===== src/rtl/mux2_arb_pkg.sv =====
// Shared types and constants for the two-requester round-robin output arbiter.
package mux2_arb_pkg;

    typedef enum logic {
        ST_EMPTY = 1'b0,
        ST_FULL  = 1'b1
    } out_state_t;

    localparam logic REQ0     = 1'b0;
    localparam logic REQ1     = 1'b1;
    // Requester 1 is treated as the previous winner after reset, so requester 0 wins the first tie.
    localparam logic RST_LAST = REQ1;

endpackage


===== src/rtl/rr_pick2.sv =====
// Combinational two-way round-robin pick: the side that did not win last time wins a tie.
module rr_pick2
    import mux2_arb_pkg::*;
(
    input  logic [1:0] valid,
    input  logic       last,
    output logic       sel
);

    always_comb begin
        sel = last;
        case (valid)
            2'b01:   sel = REQ0;
            2'b10:   sel = REQ1;
            2'b11:   sel = ~last;
            default: sel = last;
        endcase
    end

endmodule


===== src/rtl/mux2_rr_arbiter.sv =====
// Two-requester valid/ready round-robin arbiter with a one-entry registered output.
// Optional grant statistics counters are enabled with the macro MUX2_ARB_STATS_EN.
module mux2_rr_arbiter
    import mux2_arb_pkg::*;
#(
    parameter int WIDTH = 8
`ifdef MUX2_ARB_STATS_EN
    ,
    parameter int CNT_WIDTH = 16
`endif
) (
    input  logic                 clk,
    input  logic                 rst,
    input  logic                 in0_valid,
    output logic                 in0_ready,
    input  logic [WIDTH-1:0]     in0_data,
    input  logic                 in1_valid,
    output logic                 in1_ready,
    input  logic [WIDTH-1:0]     in1_data,
    output logic                 out_valid,
    input  logic                 out_ready,
    output logic [WIDTH-1:0]     out_data,
    output logic                 out_src,
`ifdef MUX2_ARB_STATS_EN
    output logic [CNT_WIDTH-1:0] grant_cnt0,
    output logic [CNT_WIDTH-1:0] grant_cnt1,
`endif
    output logic                 sel
);

    out_state_t       state_q, state_d;
    logic [WIDTH-1:0] out_data_q, out_data_d;
    logic             out_src_q, out_src_d;
    logic             last_q, last_d;
    logic             load_en;
    logic             accept;
    logic [WIDTH-1:0] mux_data;

    genvar gi;

    rr_pick2 u_pick (
        .valid ({in1_valid, in0_valid}),
        .last  (last_q),
        .sel   (sel)
    );

    generate
        for (gi = 0; gi < WIDTH; gi++) begin : g_mux
            assign mux_data[gi] = sel ? in1_data[gi] : in0_data[gi];
        end
    endgenerate

    always_comb begin
        state_d    = state_q;
        out_data_d = out_data_q;
        out_src_d  = out_src_q;
        last_d     = last_q;

        // The register can take a word when empty or when its current word leaves this cycle.
        load_en   = (state_q == ST_EMPTY) || out_ready;
        in0_ready = !rst && load_en && (sel == REQ0);
        in1_ready = !rst && load_en && (sel == REQ1);
        accept    = (in0_ready && in0_valid) || (in1_ready && in1_valid);

        case (state_q)
            ST_EMPTY: begin
                if (accept) state_d = ST_FULL;
            end
            ST_FULL: begin
                if (out_ready) state_d = accept ? ST_FULL : ST_EMPTY;
            end
            default: state_d = ST_EMPTY;
        endcase

        if (accept) begin
            out_data_d = mux_data;
            out_src_d  = sel;
            last_d     = sel;
        end
    end

    always_ff @(posedge clk) begin
        if (rst) begin
            state_q    <= ST_EMPTY;
            out_data_q <= '0;
            out_src_q  <= REQ0;
            last_q     <= RST_LAST;
        end else begin
            state_q    <= state_d;
            out_data_q <= out_data_d;
            out_src_q  <= out_src_d;
            last_q     <= last_d;
        end
    end

    assign out_valid = (state_q == ST_FULL);
    assign out_data  = out_data_q;
    assign out_src   = out_src_q;

`ifdef MUX2_ARB_STATS_EN
    logic [CNT_WIDTH-1:0] cnt_q [2];
    logic [CNT_WIDTH-1:0] cnt_d [2];

    generate
        for (gi = 0; gi < 2; gi++) begin : g_cnt
            // Saturating count of words accepted from requester gi.
            always_comb begin
                cnt_d[gi] = cnt_q[gi];
                if (accept && (sel == 1'(gi)) && (cnt_q[gi] != '1))
                    cnt_d[gi] = cnt_q[gi] + {{(CNT_WIDTH-1){1'b0}}, 1'b1};
            end

            always_ff @(posedge clk) begin
                if (rst) cnt_q[gi] <= '0;
                else     cnt_q[gi] <= cnt_d[gi];
            end
        end
    endgenerate

    assign grant_cnt0 = cnt_q[0];
    assign grant_cnt1 = cnt_q[1];
`endif

endmodule


===== config.mk =====
export PLATFORM = asap7
export DESIGN_NAME = mux2_rr_arbiter
export DESIGN_NICKNAME = d
export VERILOG_FILES = /design/src/rtl/mux2_arb_pkg.sv /design/src/rtl/rr_pick2.sv /design/src/rtl/mux2_rr_arbiter.sv
export SDC_FILE = /design/constraint.sdc
export NUM_CORES = 1
export LEC_CHECK = 0
export BUFFER_PORTS_ARGS = -buffer_cell BUFx2_ASAP7_75t_R
export CORE_UTILIZATION = 41
export CORNER = WC
export CTS_BUF_LIST = BUFx4_ASAP7_75t_R BUFx8_ASAP7_75t_R BUFx16f_ASAP7_75t_R
export DETAILED_ROUTE_END_ITERATION = 8
export GPL_TIMING_DRIVEN = 0
export PLACE_DENSITY = 0.76
export SLEW_MARGIN = 30
export SYNTH_ARGS = -nofsm -noshare
export SYNTH_HDL_FRONTEND = slang
export SYNTH_SLANG_ARGS = --single-unit

===== constraint.sdc =====
# times in ps, capacitances in fF
create_clock -name clk -period 270 [get_ports clk]
set_input_delay 27 -clock clk [delete_from_list [all_inputs] [get_ports clk]]
set_output_delay 27 -clock clk [all_outputs]
set_load 10 [all_outputs]

===== asap7_excerpts/config.mk =====
# From asap7/config.mk (excerpt)
# The design's config.mk overrides what is set with ?=.
export DONT_USE_CELLS          = *x1p*_ASAP7* *xp*_ASAP7*
export DONT_USE_CELLS          += SDF* ICG*
export PLACE_DENSITY ?= 0.60
export MIN_ROUTING_LAYER       ?= M2
export MIN_CLK_ROUTING_LAYER   ?= M4
export MAX_ROUTING_LAYER       ?= M7

===== asap7_excerpts/tech.lef =====
# From asap7/lef/asap7_tech_1x_201209.lef (excerpt)
LAYER M2
  TYPE ROUTING ;
  DIRECTION HORIZONTAL ;
  WIDTH 0.018 ;
  PITCH 0.045 0.036 ;
END M2
LAYER M3
  TYPE ROUTING ;
  DIRECTION VERTICAL ;
  PITCH 0.036 ;
  WIDTH 0.018 ;
END M3
LAYER M4
  TYPE ROUTING ;
  DIRECTION HORIZONTAL ;
  PITCH 0.048 ;
  WIDTH 0.024 ;
END M4
LAYER M5
  TYPE ROUTING ;
  DIRECTION VERTICAL ;
  PITCH 0.048 ;
  WIDTH 0.024 ;
END M5
LAYER M6
  TYPE ROUTING ;
  DIRECTION HORIZONTAL ;
  PITCH 0.064 ;
  WIDTH 0.032 ;
END M6
LAYER M7
  TYPE ROUTING ;
  DIRECTION VERTICAL ;
  PITCH 0.064 ;
  WIDTH 0.032 ;
  TYPE ROUTING ;
  DIRECTION VERTICAL ;
END M7
# From asap7/lef/asap7sc7p5t_28_R_1x_220121a.lef (excerpt)
SITE asap7sc7p5t
  CLASS CORE ;
  SIZE 0.054 BY 0.270 ;
END asap7sc7p5t

===== asap7_excerpts/setRC.tcl =====
# From asap7/setRC.tcl (excerpt)
# kohm/um and fF/um, for estimates until the routed wires are extracted.
set_layer_rc -layer M2 -resistance 4.62311E-02 -capacitance 1.84542E-01
set_layer_rc -layer M3 -resistance 3.63251E-02 -capacitance 1.53955E-01
set_layer_rc -layer M4 -resistance 2.03083E-02 -capacitance 1.89434E-01
set_layer_rc -layer M5 -resistance 1.93005E-02 -capacitance 1.71593E-01
set_layer_rc -layer M6 -resistance 1.18619E-02 -capacitance 1.76146E-01
set_layer_rc -layer M7 -resistance 1.25311E-02 -capacitance 1.47030E-01
set_wire_rc -signal -resistance 3.23151E-02 -capacitance 1.73323E-01
set_wire_rc -clock -resistance 5.13971E-02 -capacitance 1.44549E-01

===== asap7_excerpts/cells.lib =====
/* An excerpt, not the whole library; the values are those that the flow read. It holds, for a
   selection of cell families, the type with the most total area after synthesis (run 1). Some cells
   of the worst setup path after synthesis (run 1) are included. Some of that path's arcs have their
   delay table, with only the index points near the path's slews and loads. All files have the units
   and conditions of the first. Other cells, attributes and tables are omitted. */
/* asap7/lib/NLDM/asap7sc7p5t_AO_RVT_SS_nldm_211120.lib.gz */
library (asap7sc7p5t_AO_RVT_SS_nldm_211120) {
  delay_model : table_lookup;
  capacitive_load_unit (1,ff);
  leakage_power_unit : "1pW";
  time_unit : "1ps";
  voltage_unit : "1V";
  nom_temperature : 100;
  nom_voltage : 0.63;
  operating_conditions (PVT_0P63V_100C) {
    process : 1;
    temperature : 100;
    voltage : 0.63;
  }
  cell (AO21x1_ASAP7_75t_R) {
    area : 0.08748;
    leakage_power () {
      value : 1595.57;
    }
    pin (Y) {
      direction : output;
      function : "(A1 * A2) + (B)";
    }
    pin (A1) {
      direction : input;
      capacitance : 0.514506;
    }
    pin (A2) {
      direction : input;
      capacitance : 0.528252;
    }
    pin (B) {
      direction : input;
      capacitance : 0.529141;
    }
  }
}
/* asap7/lib/NLDM/asap7sc7p5t_INVBUF_RVT_SS_nldm_220122.lib.gz */
library (asap7sc7p5t_INVBUF_RVT_SS_nldm_211120) {
  lu_table_template (delay_template_7x7_x1) {
    variable_1 : input_net_transition;
    variable_2 : total_output_net_capacitance;
  }
  cell (BUFx2_ASAP7_75t_R) {
    area : 0.0729;
    pin (Y) {
      direction : output;
      function : "A";
      timing () {
        related_pin : "A";
        timing_sense : positive_unate;
        timing_type : combinational;
        cell_rise (delay_template_7x7_x1) {
          index_1 ("10, 20");
          index_2 ("2.88, 5.76");
          values ( \
            "31.6256, 41.1868", \
            "35.1704, 44.8399" \
          );
        }
      }
    }
    pin (A) {
      direction : input;
      capacitance : 0.5065;
    }
  }
  cell (INVx1_ASAP7_75t_R) {
    area : 0.04374;
    pin (Y) {
      direction : output;
      function : "!A";
      timing () {
        related_pin : "A";
        timing_sense : negative_unate;
        timing_type : combinational;
        cell_rise (delay_template_7x7_x1) {
          index_1 ("10, 20, 40");
          index_2 ("0.72, 1.44, 2.88, 5.76");
          values ( \
            "11.7055, 16.4251, 25.6911, 44.1006", \
            "15.21, 20.0288, 29.3156, 47.7034", \
            "20.1677, 26.8262, 36.9058, 55.3468" \
          );
        }
      }
    }
    pin (A) {
      direction : input;
      capacitance : 0.578766;
    }
  }
}
/* asap7/lib/NLDM/asap7sc7p5t_SEQ_RVT_SS_nldm_220123.lib */
library (asap7sc7p5t_SEQ_RVT_SS_nldm_220123) {
  lu_table_template (delay_template_7x7) {
    variable_1 : input_net_transition;
    variable_2 : total_output_net_capacitance;
  }
  cell (DFFHQNx1_ASAP7_75t_R) {
    area : 0.2916;
    leakage_power () {
      value : 3148.24;
    }
    pin (QN) {
      direction : output;
      function : "IQN";
      timing () {
        related_pin : "CLK";
        timing_sense : non_unate;
        timing_type : rising_edge;
        cell_fall (delay_template_7x7) {
          index_1 ("5, 10, 20");
          index_2 ("0.72, 1.44");
          values ( \
            "68.9433, 77.2515", \
            "70.7562, 79.0601", \
            "74.375, 82.6789" \
          );
        }
      }
    }
    pin (CLK) {
      direction : input;
      capacitance : 0.446638;
    }
    pin (D) {
      direction : input;
      capacitance : 0.524726;
    }
    ff (IQN,IQNN) {
      clocked_on : "CLK";
      next_state : "!D";
    }
  }
}
/* asap7/lib/NLDM/asap7sc7p5t_SIMPLE_RVT_SS_nldm_211120.lib.gz */
library (asap7sc7p5t_SIMPLE_RVT_SS_nldm_211120) {
  lu_table_template (delay_template_7x7_x1) {
    variable_1 : input_net_transition;
    variable_2 : total_output_net_capacitance;
  }
  cell (AND3x1_ASAP7_75t_R) {
    area : 0.08748;
    leakage_power () {
      value : 1507.8;
    }
    pin (Y) {
      direction : output;
      function : "(A * B * C)";
      timing () {
        related_pin : "B";
        timing_sense : positive_unate;
        timing_type : combinational;
        cell_rise (delay_template_7x7_x1) {
          index_1 ("40, 80");
          index_2 ("5.76, 11.52, 23.04");
          values ( \
            "77.1528, 114.174, 187.835", \
            "85.4191, 122.484, 196.174" \
          );
        }
      }
    }
    pin (A) {
      direction : input;
      capacitance : 0.548668;
    }
    pin (B) {
      direction : input;
      capacitance : 0.511133;
    }
    pin (C) {
      direction : input;
      capacitance : 0.510343;
    }
  }
  cell (OR2x2_ASAP7_75t_R) {
    area : 0.08748;
    pin (Y) {
      direction : output;
      function : "(A) + (B)";
      timing () {
        related_pin : "A";
        timing_sense : positive_unate;
        timing_type : combinational;
        cell_rise (delay_template_7x7_x1) {
          index_1 ("20, 40");
          index_2 ("1.44, 2.88, 5.76");
          values ( \
            "32.0433, 37.4156, 47.1806", \
            "39.2447, 44.5833, 54.3322" \
          );
        }
      }
    }
    pin (A) {
      direction : input;
      capacitance : 0.473034;
    }
    pin (B) {
      direction : input;
      capacitance : 0.486821;
    }
  }
}

### Cells and area after synthesis (run 1), for the excerpt's cell types

Instances and area
* DFFHQNx1: number 11, area of all instances 3.208 µm²
* AO21x1: number 19, area of all instances 1.662 µm²
* AND3x1: number 17, area of all instances 1.487 µm²
* INVx1: number 12, area of all instances 0.525 µm²
* OR2x2: number 3, area of all instances 0.262 µm²
* BUFx2: number 2, area of all instances 0.146 µm²
* types not in the excerpt (10): number 12, area of all instances 1.225 µm²
* all cells: number 76, area of all instances 8.515 µm²

### Cell delays on the worst setup path before layout (run 1)

Ideal clock, no wire load.

* path type: flip-flop to output port
* launch clock arrival: 0.0 ps

Arcs
* DFFHQNx1: timing arc CLK to QN, transitions rise to fall, input transition 0.0 ps, fanout 1, load capacitance 0.58 fF, cell delay 65.5 ps, output arrival 65.5 ps
* INVx1: timing arc A to Y, transitions fall to rise, input transition 28.7 ps, fanout 3, load capacitance 1.91 fF, cell delay 26.2 ps, output arrival 91.7 ps
* OR2x2: timing arc A to Y, transitions rise to rise, input transition 34.4 ps, fanout 2, load capacitance 1.43 fF, cell delay 37.2 ps, output arrival 128.9 ps
* BUFx2: timing arc A to Y, transitions rise to rise, input transition 17.7 ps, fanout 10, load capacitance 5.12 fF, cell delay 41.9 ps, output arrival 170.7 ps
* AND3x1: timing arc B to Y, transitions rise to rise, input transition 41.9 ps, fanout 1, load capacitance 10.00 fF, cell delay 104.8 ps, output arrival 275.5 ps

* arrival: 275.5 ps
* data required time: 243.0 ps
* slack: -32.5 ps

==> results.json, run 1 <==
{
  "yosys.area.top_type": "DFFHQNx1",
  "synth_area_leaders": "DFFHQNx1 (38%), AO21x1 (20%), AND3x1 (17%)",
  "fin_ws_ps": -76.9,
  "n_antenna_cell": 0,
  "finalCriticalPeriod_ps": 347,
  "period_share_pct": 128,
  "cpMaxStageDelayCell": "DFFHQNx1",
  "arrival_ps": 320,
  "start_util_pct": 44.0,
  "cts-root-buf": "BUFx4",
  "powerDensity_nw_per_um2": 9780,
  "ir_drop_mv": 3.42,
  "io_pins": 34,
  "wl_per_cell_microns": 1.36,
  "violations": "negative setup slack",
  "dp_slack_ps": -51.9,
  "clockBufferDepth": 2,
  "vias_per_cell": 5.41,
  "crit_chain": "INVx2 > OR2x2 > BUFx6f > AND3x2 > BUFx6f",
  "ys_seq_elements": 11,
  "synthArstFlopShare_pct": 0,
  "synth.distinct_cells": 16,
  "grt_remaining_overflow": 0,
  "power_frac_clock_pct": 25.9,
  "syn_area_sq_um": 8.52,
  "p_int_uw": 85.3,
  "total_power_uw": 131,
  "required_ps": 243,
  "grt_pass1_vias": 831,
  "finClkSkew_ps": 1.74,
  "syn_avg_cell_area_sq_um": 0.112,
  "cts_tree": "built",
  "clock_latency_ps": 68,
  "port_buffers": 33,
  "cp_slowest_stage_delay_ps": 80,
  "area_growth_pct": 57.0,
  "seqPwrFrac_pct": 34.1,
  "ys_warn_count": 1,
  "critical_path.endpoint_type": "output pin",
  "pwr-share-comb_pct": 40.1,
  "drt-initial-drc-count": 9,
  "status": "complete, but fails checks",
  "hold_viol_final": 0,
  "rows": 16,
  "core_region_area_sq_um": 19.4,
  "worst_path_most_repeated_cell": "BUFx6f",
  "grt_max_degree": 11,
  "worst_pin_slew_ps": 82.0,
  "track_usage_pct": 6.48,
  "rsz0062_at_grt": "yes",
  "setup_tns_ps": -700,
  "cts_buffers": 3,
  "finalSetupViolCount": 12,
  "synth_top_area_share_pct": 37.7,
  "syn_inst": 76,
  "detail-route-antenna-nets": 0,
  "switchingPower_uw": 45.3,
  "fin_nets": 142,
  "nFillCells": 119,
  "placedInstanceArea_sq_um": 12.0,
  "grt_pass1_wl_microns": 341,
  "routed_wl_microns": 206,
  "drv_slew": 0,
  "worstSetupStartpointType": "flip-flop",
  "fp.dieH_microns": 6.56,
  "synth_ff_type": "DFFHQNx1",
  "dp_hpwl_microns": 152,
  "h-tree-depth": 1,
  "cellLeakagePower_uw": 0.167,
  "synth_fp_nets": 97,
  "fmax_mhz": 2880,
  "synth.most_common_cell": "AO21x1",
  "slew-limit-headroom_pct": 74.4,
  "critPathKind": "reg -> out",
  "cts.reportedPaths.clkPinSlew_ps": 24,
  "drive_gt1_share_pct": 51.7,
  "p_sw_share_pct": 34.6,
  "drc": 0,
  "die_x_microns": 6.56,
  "synth_commonest_cells": "AO21x1 (19), AND3x1 (17), INVx1 (12), DFFHQNx1 (11), OR2x2 (3)",
  "clock_sinks": 11,
  "yosysSeqAreaShare_pct": 37.7,
  "maxCapViolCount": 0,
  "hp-class": "in -> reg",
  "vias": 823,
  "dieArea_sq_um": 43.0,
  "routabilityCongestion": 0.479,
  "drtPass1Iterations": 2,
  "path_max_fanout": 3,
  "final_cell_area_sq_um": 13.4,
  "final_core_util_pct": 69.1
}
metal layers:
layer	up-vias	wire length, microns	global-route usage [%]
M7	-	0	0
M4	23	20	3.17
M1	340	-	-
M3	54	93	12.1
M2	406	78	12.7
M5	0	13	4.06
M6	0	0	0
what timing repair did:
action	4_1_cts	5_1_grt
endpoints found under the hold margin	2	0
pin swaps	2	1
setup buffers	4	1
hold buffers	2	0
resized for setup	13	1
setup endpoints to repair	12	13
critical path: cells and delay by family, from the launching register on:
family	cells	cell delay [ps]
buffers and inverters	3	87
and+or+nand+nor	2	82
DFF	1	80
worst paths after layout:
kind | depth (start not counted) | slack (ps) | end | from
worst max-delay path | 5 | -77 | in1_ready | last_q
worst min-delay path | 3 | 18 | out_data[2] | in0_data[2]
worst max register to register | 7 | -65 | out_src | last_q
worst min register to register | 3 | 113 | out_data[7] | out_data[7]
stage by stage:
| stage | hold slack [ps] | instances |
|---|---|---|
| 6_report | 17.9 | 152 |
| 5_1_grt | 17.8 | 152 |
| 4_1_cts | 18.1 | 151 |
| 3_5_place_dp | 54.1 | 141 |
| 3_3_place_gp | 53.9 | 141 |
| 2_1_floorplan | 18.3 | 76 |
cell type report:
class	count	area, sq um	share of cell area [%]
clock buffers	4	0.408	3.05
multi-input cells	49	4.62	34.6
flip-flops and latches	11	3.21	24.0
well taps	32	0.933	6.98
plain buffers	3	0.437	3.27
repair buffers	40	3.15	23.6
inverters	13	0.612	4.58
placed cells by master, fill, tap and decap left out:
cell type  count
BUFx2         36
AO21x1        19
AND3x1        16
DFFHQNx1      11
INVx1         10
BUFx6f         6
BUFx4          4
INVx2          3
OR2x2          3
NAND2x2        2
AND2x4         1
AND2x2         1
AND3x2         1
OA21x2         1
NOR2x1         1
NOR2x2         1
OR3x2          1
OA211x2        1
AOI21x1        1
BUFx3          1
sequential cells by signal, indices dropped and copies added, names as in the netlist:
name	cells
out_data	8
out_valid	1
out_src	1
last_q	1
cells by family after synthesis:
group	Yosys count	share of synthesized area, %
simple gates	27	28.6
buf+inv	16	10.3
compound gates	22	23.5
flops	11	37.7
power groups by stage:
stage	Combinational [uW]	Clock (uW)	Sequential, uW
2_1_floorplan	36.7	0	45.6
3_3_place_gp	47.6	0	45.7
3_5_place_dp	47.9	0	45.7
4_1_cts	52.1	33.7	44.5
5_1_grt	54.2	35.0	44.7
6_report	52.3	33.8	44.5
Power figures use the tool's default switching activity.
==> run 2, diff against run 1 <==
CORE_UTILIZATION = 45   (was 41)
PLACE_DENSITY = 0.78   (was 0.76)
clock period = 340 ps   (was 270 ps; I/O delays follow)
==> run 2 against run 1 <==
  * The flow still finishes with violations (negative setup slack)
  * Register-to-register slack improved by 61 ps
  * Setup slack improved by 58 ps
  * Clock skew grew 0.44 ps
  * Critical path depth unchanged
  * Sequential share of layout area is 0.29 points higher
  * First-iteration DRC count increased by 44%
  * Worst hold slack got worse by 9.8 ps
  * Sequential cell count unchanged
  * Total power shrank 21%
  * Wire length rose by 5.3%
  * Non-clock buffer count unchanged
  * Critical endpoint unchanged
  * Largest power group unchanged
  * Highest routed layer unchanged
==> results.json, run 2 (synthesis results as in run 1) <==
{
  "drv_slew": 0,
  "grt_pass1_wl_microns": 345,
  "rsz0062_at_grt": "yes",
  "h-tree-depth": 1,
  "detail-route-antenna-nets": 0,
  "final_cell_count_no_fill": 150,
  "clock_sinks": 11,
  "grt_remaining_overflow": 0,
  "layout_commonest_cell": "BUFx2",
  "cts-root-buf": "BUFx4",
  "clockBufferDepth": 2,
  "cts.reportedPaths.clkPinSlew_ps": 24,
  "hold_viol_final": 0,
  "track_usage_pct": 6.86,
  "required_ps": 306,
  "port_buffers": 33,
  "largest_reg_flops": 8,
  "fmax_mhz": 2790,
  "start_util_pct": 48.7,
  "dieArea_sq_um": 40.3,
  "fin_hold_ws_ps": 8.11,
  "finalSetupViolCount": 3,
  "drt-initial-drc-count": 13,
  "die_x_microns": 6.35,
  "worstSetupStartpointType": "flip-flop",
  "drc": 0,
  "slew-limit-headroom_pct": 74.4,
  "fin_ws_ps": -18.5,
  "area_growth_pct": 55.1,
  "worst_pin_slew_ps": 81.9,
  "drtPass1Iterations": 2,
  "period_share_pct": 105,
  "vias_per_cell": 5.49,
  "status": "complete, but fails checks",
  "ir_drop_mv": 3.10,
  "dp_slack_ps": 13.3,
  "finClkSkew_ps": 2.18,
  "arrival_ps": 324,
  "io_pins": 34,
  "drive_gt1_share_pct": 50.0,
  "nFillCells": 96,
  "fin_nets": 142,
  "wl_per_cell_microns": 1.45,
  "cts_tree": "built",
  "hp-class": "in -> reg",
  "setup_tns_ps": -30.9,
  "maxCapViolCount": 0,
  "path_max_fanout": 3,
  "cellLeakagePower_uw": 0.164,
  "violations": "negative setup slack",
  "core_region_area_sq_um": 17.5,
  "powerDensity_nw_per_um2": 7840,
  "clock_latency_ps": 68,
  "n_antenna_cell": 0,
  "dp_cells": 139,
  "routed_wl_microns": 217,
  "rows": 15,
  "cts_buffers": 3,
  "fp.dieH_microns": 6.35,
  "critPathKind": "reg -> out",
  "final_cell_mix": "BUFx2 (37), AO21x1 (19), AND3x1 (17)",
  "routabilityCongestion": 0.484,
  "vias": 824,
  "finalCriticalPeriod_ps": 358,
  "dp_hpwl_microns": 152,
  "grt_max_degree": 11,
  "critical_path.endpoint_type": "output pin",
  "grt_pass1_vias": 843
}
==> run 2: path summary, 6_finish.rpt <==
path	start	slack (ps)	cells past startpoint	endpoint
min	in0_valid	8	3	out_valid
max	last_q	-18	5	in1_ready
max reg2reg	last_q	-4	7	out_src
min reg2reg	out_valid	107	2	out_valid
==> run 2: critical path, cell delays in order, from the launching register on <==
cell      delay, ps
DFFHQNx1         83
INVx2            27
OR2x2            41
BUFx6f           27
AND3x1           40
BUFx6f           37
==> run 2: timing repair <==
item                                    CTS  global route
pin swaps                                 2             0
hold buffers                              1             0
endpoints found under the setup margin    3             7
setup buffers                             5             1
endpoints found under the hold margin     1             0
resized for setup                        15             2
cloned                                    0             0
==> run 2: power by group <==
group	internal, uW	switching (uW)
registers	34.4	0.871
logic	16.6	24.9
clock network	16.4	10.2
total	67.4	36.0
==> run 2: final cells by class <==
cell class | instances | area (sq um) | share of cell area [%]
multi-input combinational | 49 | 4.55 | 34.4
sequential | 11 | 3.21 | 24.3
timing repair buffer | 40 | 3.13 | 23.7
tap | 30 | 0.875 | 6.62
inverter | 13 | 0.598 | 4.53
buffer | 3 | 0.437 | 3.31
clock buffer | 4 | 0.408 | 3.09
==> run 2: stage by stage <==
step / area [sq um] / utilization (%) / power, uW
2_1_floorplan: 8.51 / - / 64.8
3_3_place_gp: 11.8 / 67.4 / 73.6
3_5_place_dp: 11.8 / 67.4 / 73.8
4_1_cts: 13.1 / 74.8 / 103
5_1_grt: 13.2 / 75.5 / 106
6_report: 13.2 / 75.5 / 104
==> run 2: routing by layer <==
metal,track usage (%),wire length (microns),up-vias
M7,0,0,-
M3,13.1,101,64
M2,13.9,79,400
M4,2.68,18,20
M1,-,-,340
M5,4.00,18,0
M6,0,0,0
==> run 3, diff against run 2 <==
CORE_UTILIZATION = 40   (was 45)
PLACE_DENSITY = 0.71   (was 0.78)
==> run 3 against run 2 <==
  * The flow still finishes with violations (negative setup slack)
  * Utilization shrank 6.5 points
  * Non-clock buffer count grew 1
  * Die area grew 8.5%
  * Total power grew 1.2%
  * Critical endpoint unchanged
  * Highest routed layer unchanged
==> results.json, run 3 (synthesis results as in run 1) <==
{
  "status": "complete, but fails checks",
  "violations": "negative setup slack",
  "drv_slew": 0,
  "cellLeakagePower_uw": 0.171,
  "wl_per_cell_microns": 1.38,
  "r2r-end": "out_src",
  "cts.reportedPaths.clkPinSlew_ps": 25,
  "critPathKind": "reg -> out",
  "layout_commonest_cell": "BUFx2",
  "powerDensity_nw_per_um2": 7750,
  "final_cell_mix": "BUFx2 (38), AO21x1 (19), AND3x1 (17)",
  "n_antenna_cell": 0,
  "finalSetupViolCount": 2,
  "port_buffers": 33,
  "die_x_microns": 6.61,
  "vias": 839,
  "detail-route-antenna-nets": 0,
  "dieArea_sq_um": 43.7,
  "worstReg2RegStart": "last_q",
  "ir_drop_mv": 2.57,
  "fin_hold_ws_ps": 4.98,
  "fmax_mhz": 2800,
  "h-tree-depth": 1,
  "critical_path.endpoint_type": "output pin",
  "routed_wl_microns": 211,
  "min_from": "in0_valid",
  "worstSetupStartpointType": "flip-flop",
  "fin_nets": 143,
  "io_pins": 34,
  "final_core_util_pct": 69.0,
  "cts-root-buf": "BUFx4",
  "placedInstanceArea_sq_um": 11.9,
  "track_usage_pct": 5.94,
  "maxCapViolCount": 0,
  "cp-startpoint": "last_q",
  "fp.dieH_microns": 6.61,
  "cts_buffers": 3,
  "clockBufferDepth": 2,
  "finalCriticalPeriod_ps": 358,
  "routabilityCongestion": 0.489,
  "start_util_pct": 43.5,
  "worst_pin_slew_ps": 81.9,
  "largest_reg_flops": 8,
  "grt_max_degree": 11,
  "slew-limit-headroom_pct": 74.4,
  "period_share_pct": 105,
  "final_cell_area_sq_um": 13.5,
  "drive_gt1_share_pct": 51.2,
  "rows": 16,
  "drc": 0,
  "rrSetupSlack_ps": 1,
  "clock_latency_ps": 68,
  "grt_pass1_wl_microns": 323,
  "drt-initial-drc-count": 11,
  "clock_sinks": 11,
  "vias_per_cell": 5.48,
  "hp-class": "in -> reg",
  "path_max_fanout": 3,
  "core_region_area_sq_um": 19.6,
  "grt_remaining_overflow": 0,
  "rsz0062_at_grt": "yes",
  "arrival_ps": 324,
  "cts_tree": "built",
  "worstHoldEndpoint": "out_valid",
  "area_growth_pct": 58.9,
  "dp_hpwl_microns": 147,
  "drtPass1Iterations": 2,
  "setup_tns_ps": -30.2,
  "holdPathStages": 3,
  "grt_pass1_vias": 832,
  "hold_viol_final": 0,
  "fin_ws_ps": -17.5,
  "required_ps": 306,
  "reg2reg_depth": 7,
  "finClkSkew_ps": 2.42
}
==> run 3: cell count changes in the layout (fill, tap and decap cells not counted) <==
cell and delta:
AND2x4 +1, BUFx6f -1, INVx1 -1, INVx2 +1
AND2x2 -1, BUFx12f +1, BUFx2 +1
==> run 3: through the flow <==
step	setup slack (ps)	instances	power, uW
global placement	15.1	141	73.6
CTS	-13.2	151	103
global route	-27.4	153	108
floorplan	30.5	76	64.8
finish	-17.5	153	105
detailed placement	13.9	141	73.7
==> run 3: what timing repair did <==
item / in CTS / in global routing
gates cloned: 0 / 0
pin swaps: 2 / 0
gates resized for setup: 15 / 5
hold endpoints to repair: 1 / 0
setup buffers: 5 / 2
setup endpoints to repair: 3 / 6
hold buffers: 1 / 0
==> run 3: area by class of cell <==
class | instances | area (sq um)
Inverter | 13 | 0.612
Clock buffer | 4 | 0.408
Multi-Input combinational cell | 49 | 4.61
Tap cell | 32 | 0.933
Fill cell | 129 | 6.07
Sequential cell | 11 | 3.21
Timing Repair Buffer | 41 | 3.32
Buffer | 3 | 0.437
==> run 3: worst max-delay path, stage by stage, from the launching register on <==
cell      delay (ps)
DFFHQNx1          83
INVx2             26
OR2x2             41
BUFx6f            27
AND3x1            39
BUFx6f            37
==> run 3: per-layer routing <==
layer / part of all wire, % / track usage, % / vias up / wire (microns)
M7: 0 / 0 / - / 0
M6: 0 / 0 / 0 / 0
M5: 6.2 / 3.11 / 0 / 13
M4: 12 / 3.43 / 20 / 25
M3: 45 / 11.2 / 56 / 95
M2: 36 / 11.5 / 421 / 76
M1: - / - / 342 / -
==> run 3: where the power goes <==
part           internal, uW  leakage, uW  switching, uW
clock                  16.4      0.00660           10.5
combinational          17.5        0.133           24.9
sequential             34.4       0.0315          0.906
total                  68.3        0.171           36.4
==> run 3: worst max-delay path by stage <==
stage,endpoint,cells after the start
floorplan,in1_ready,4
global placement,in0_ready,5
detailed placement,in0_ready,5
CTS,in1_ready,5
global route,in1_ready,5
finish,in1_ready,5
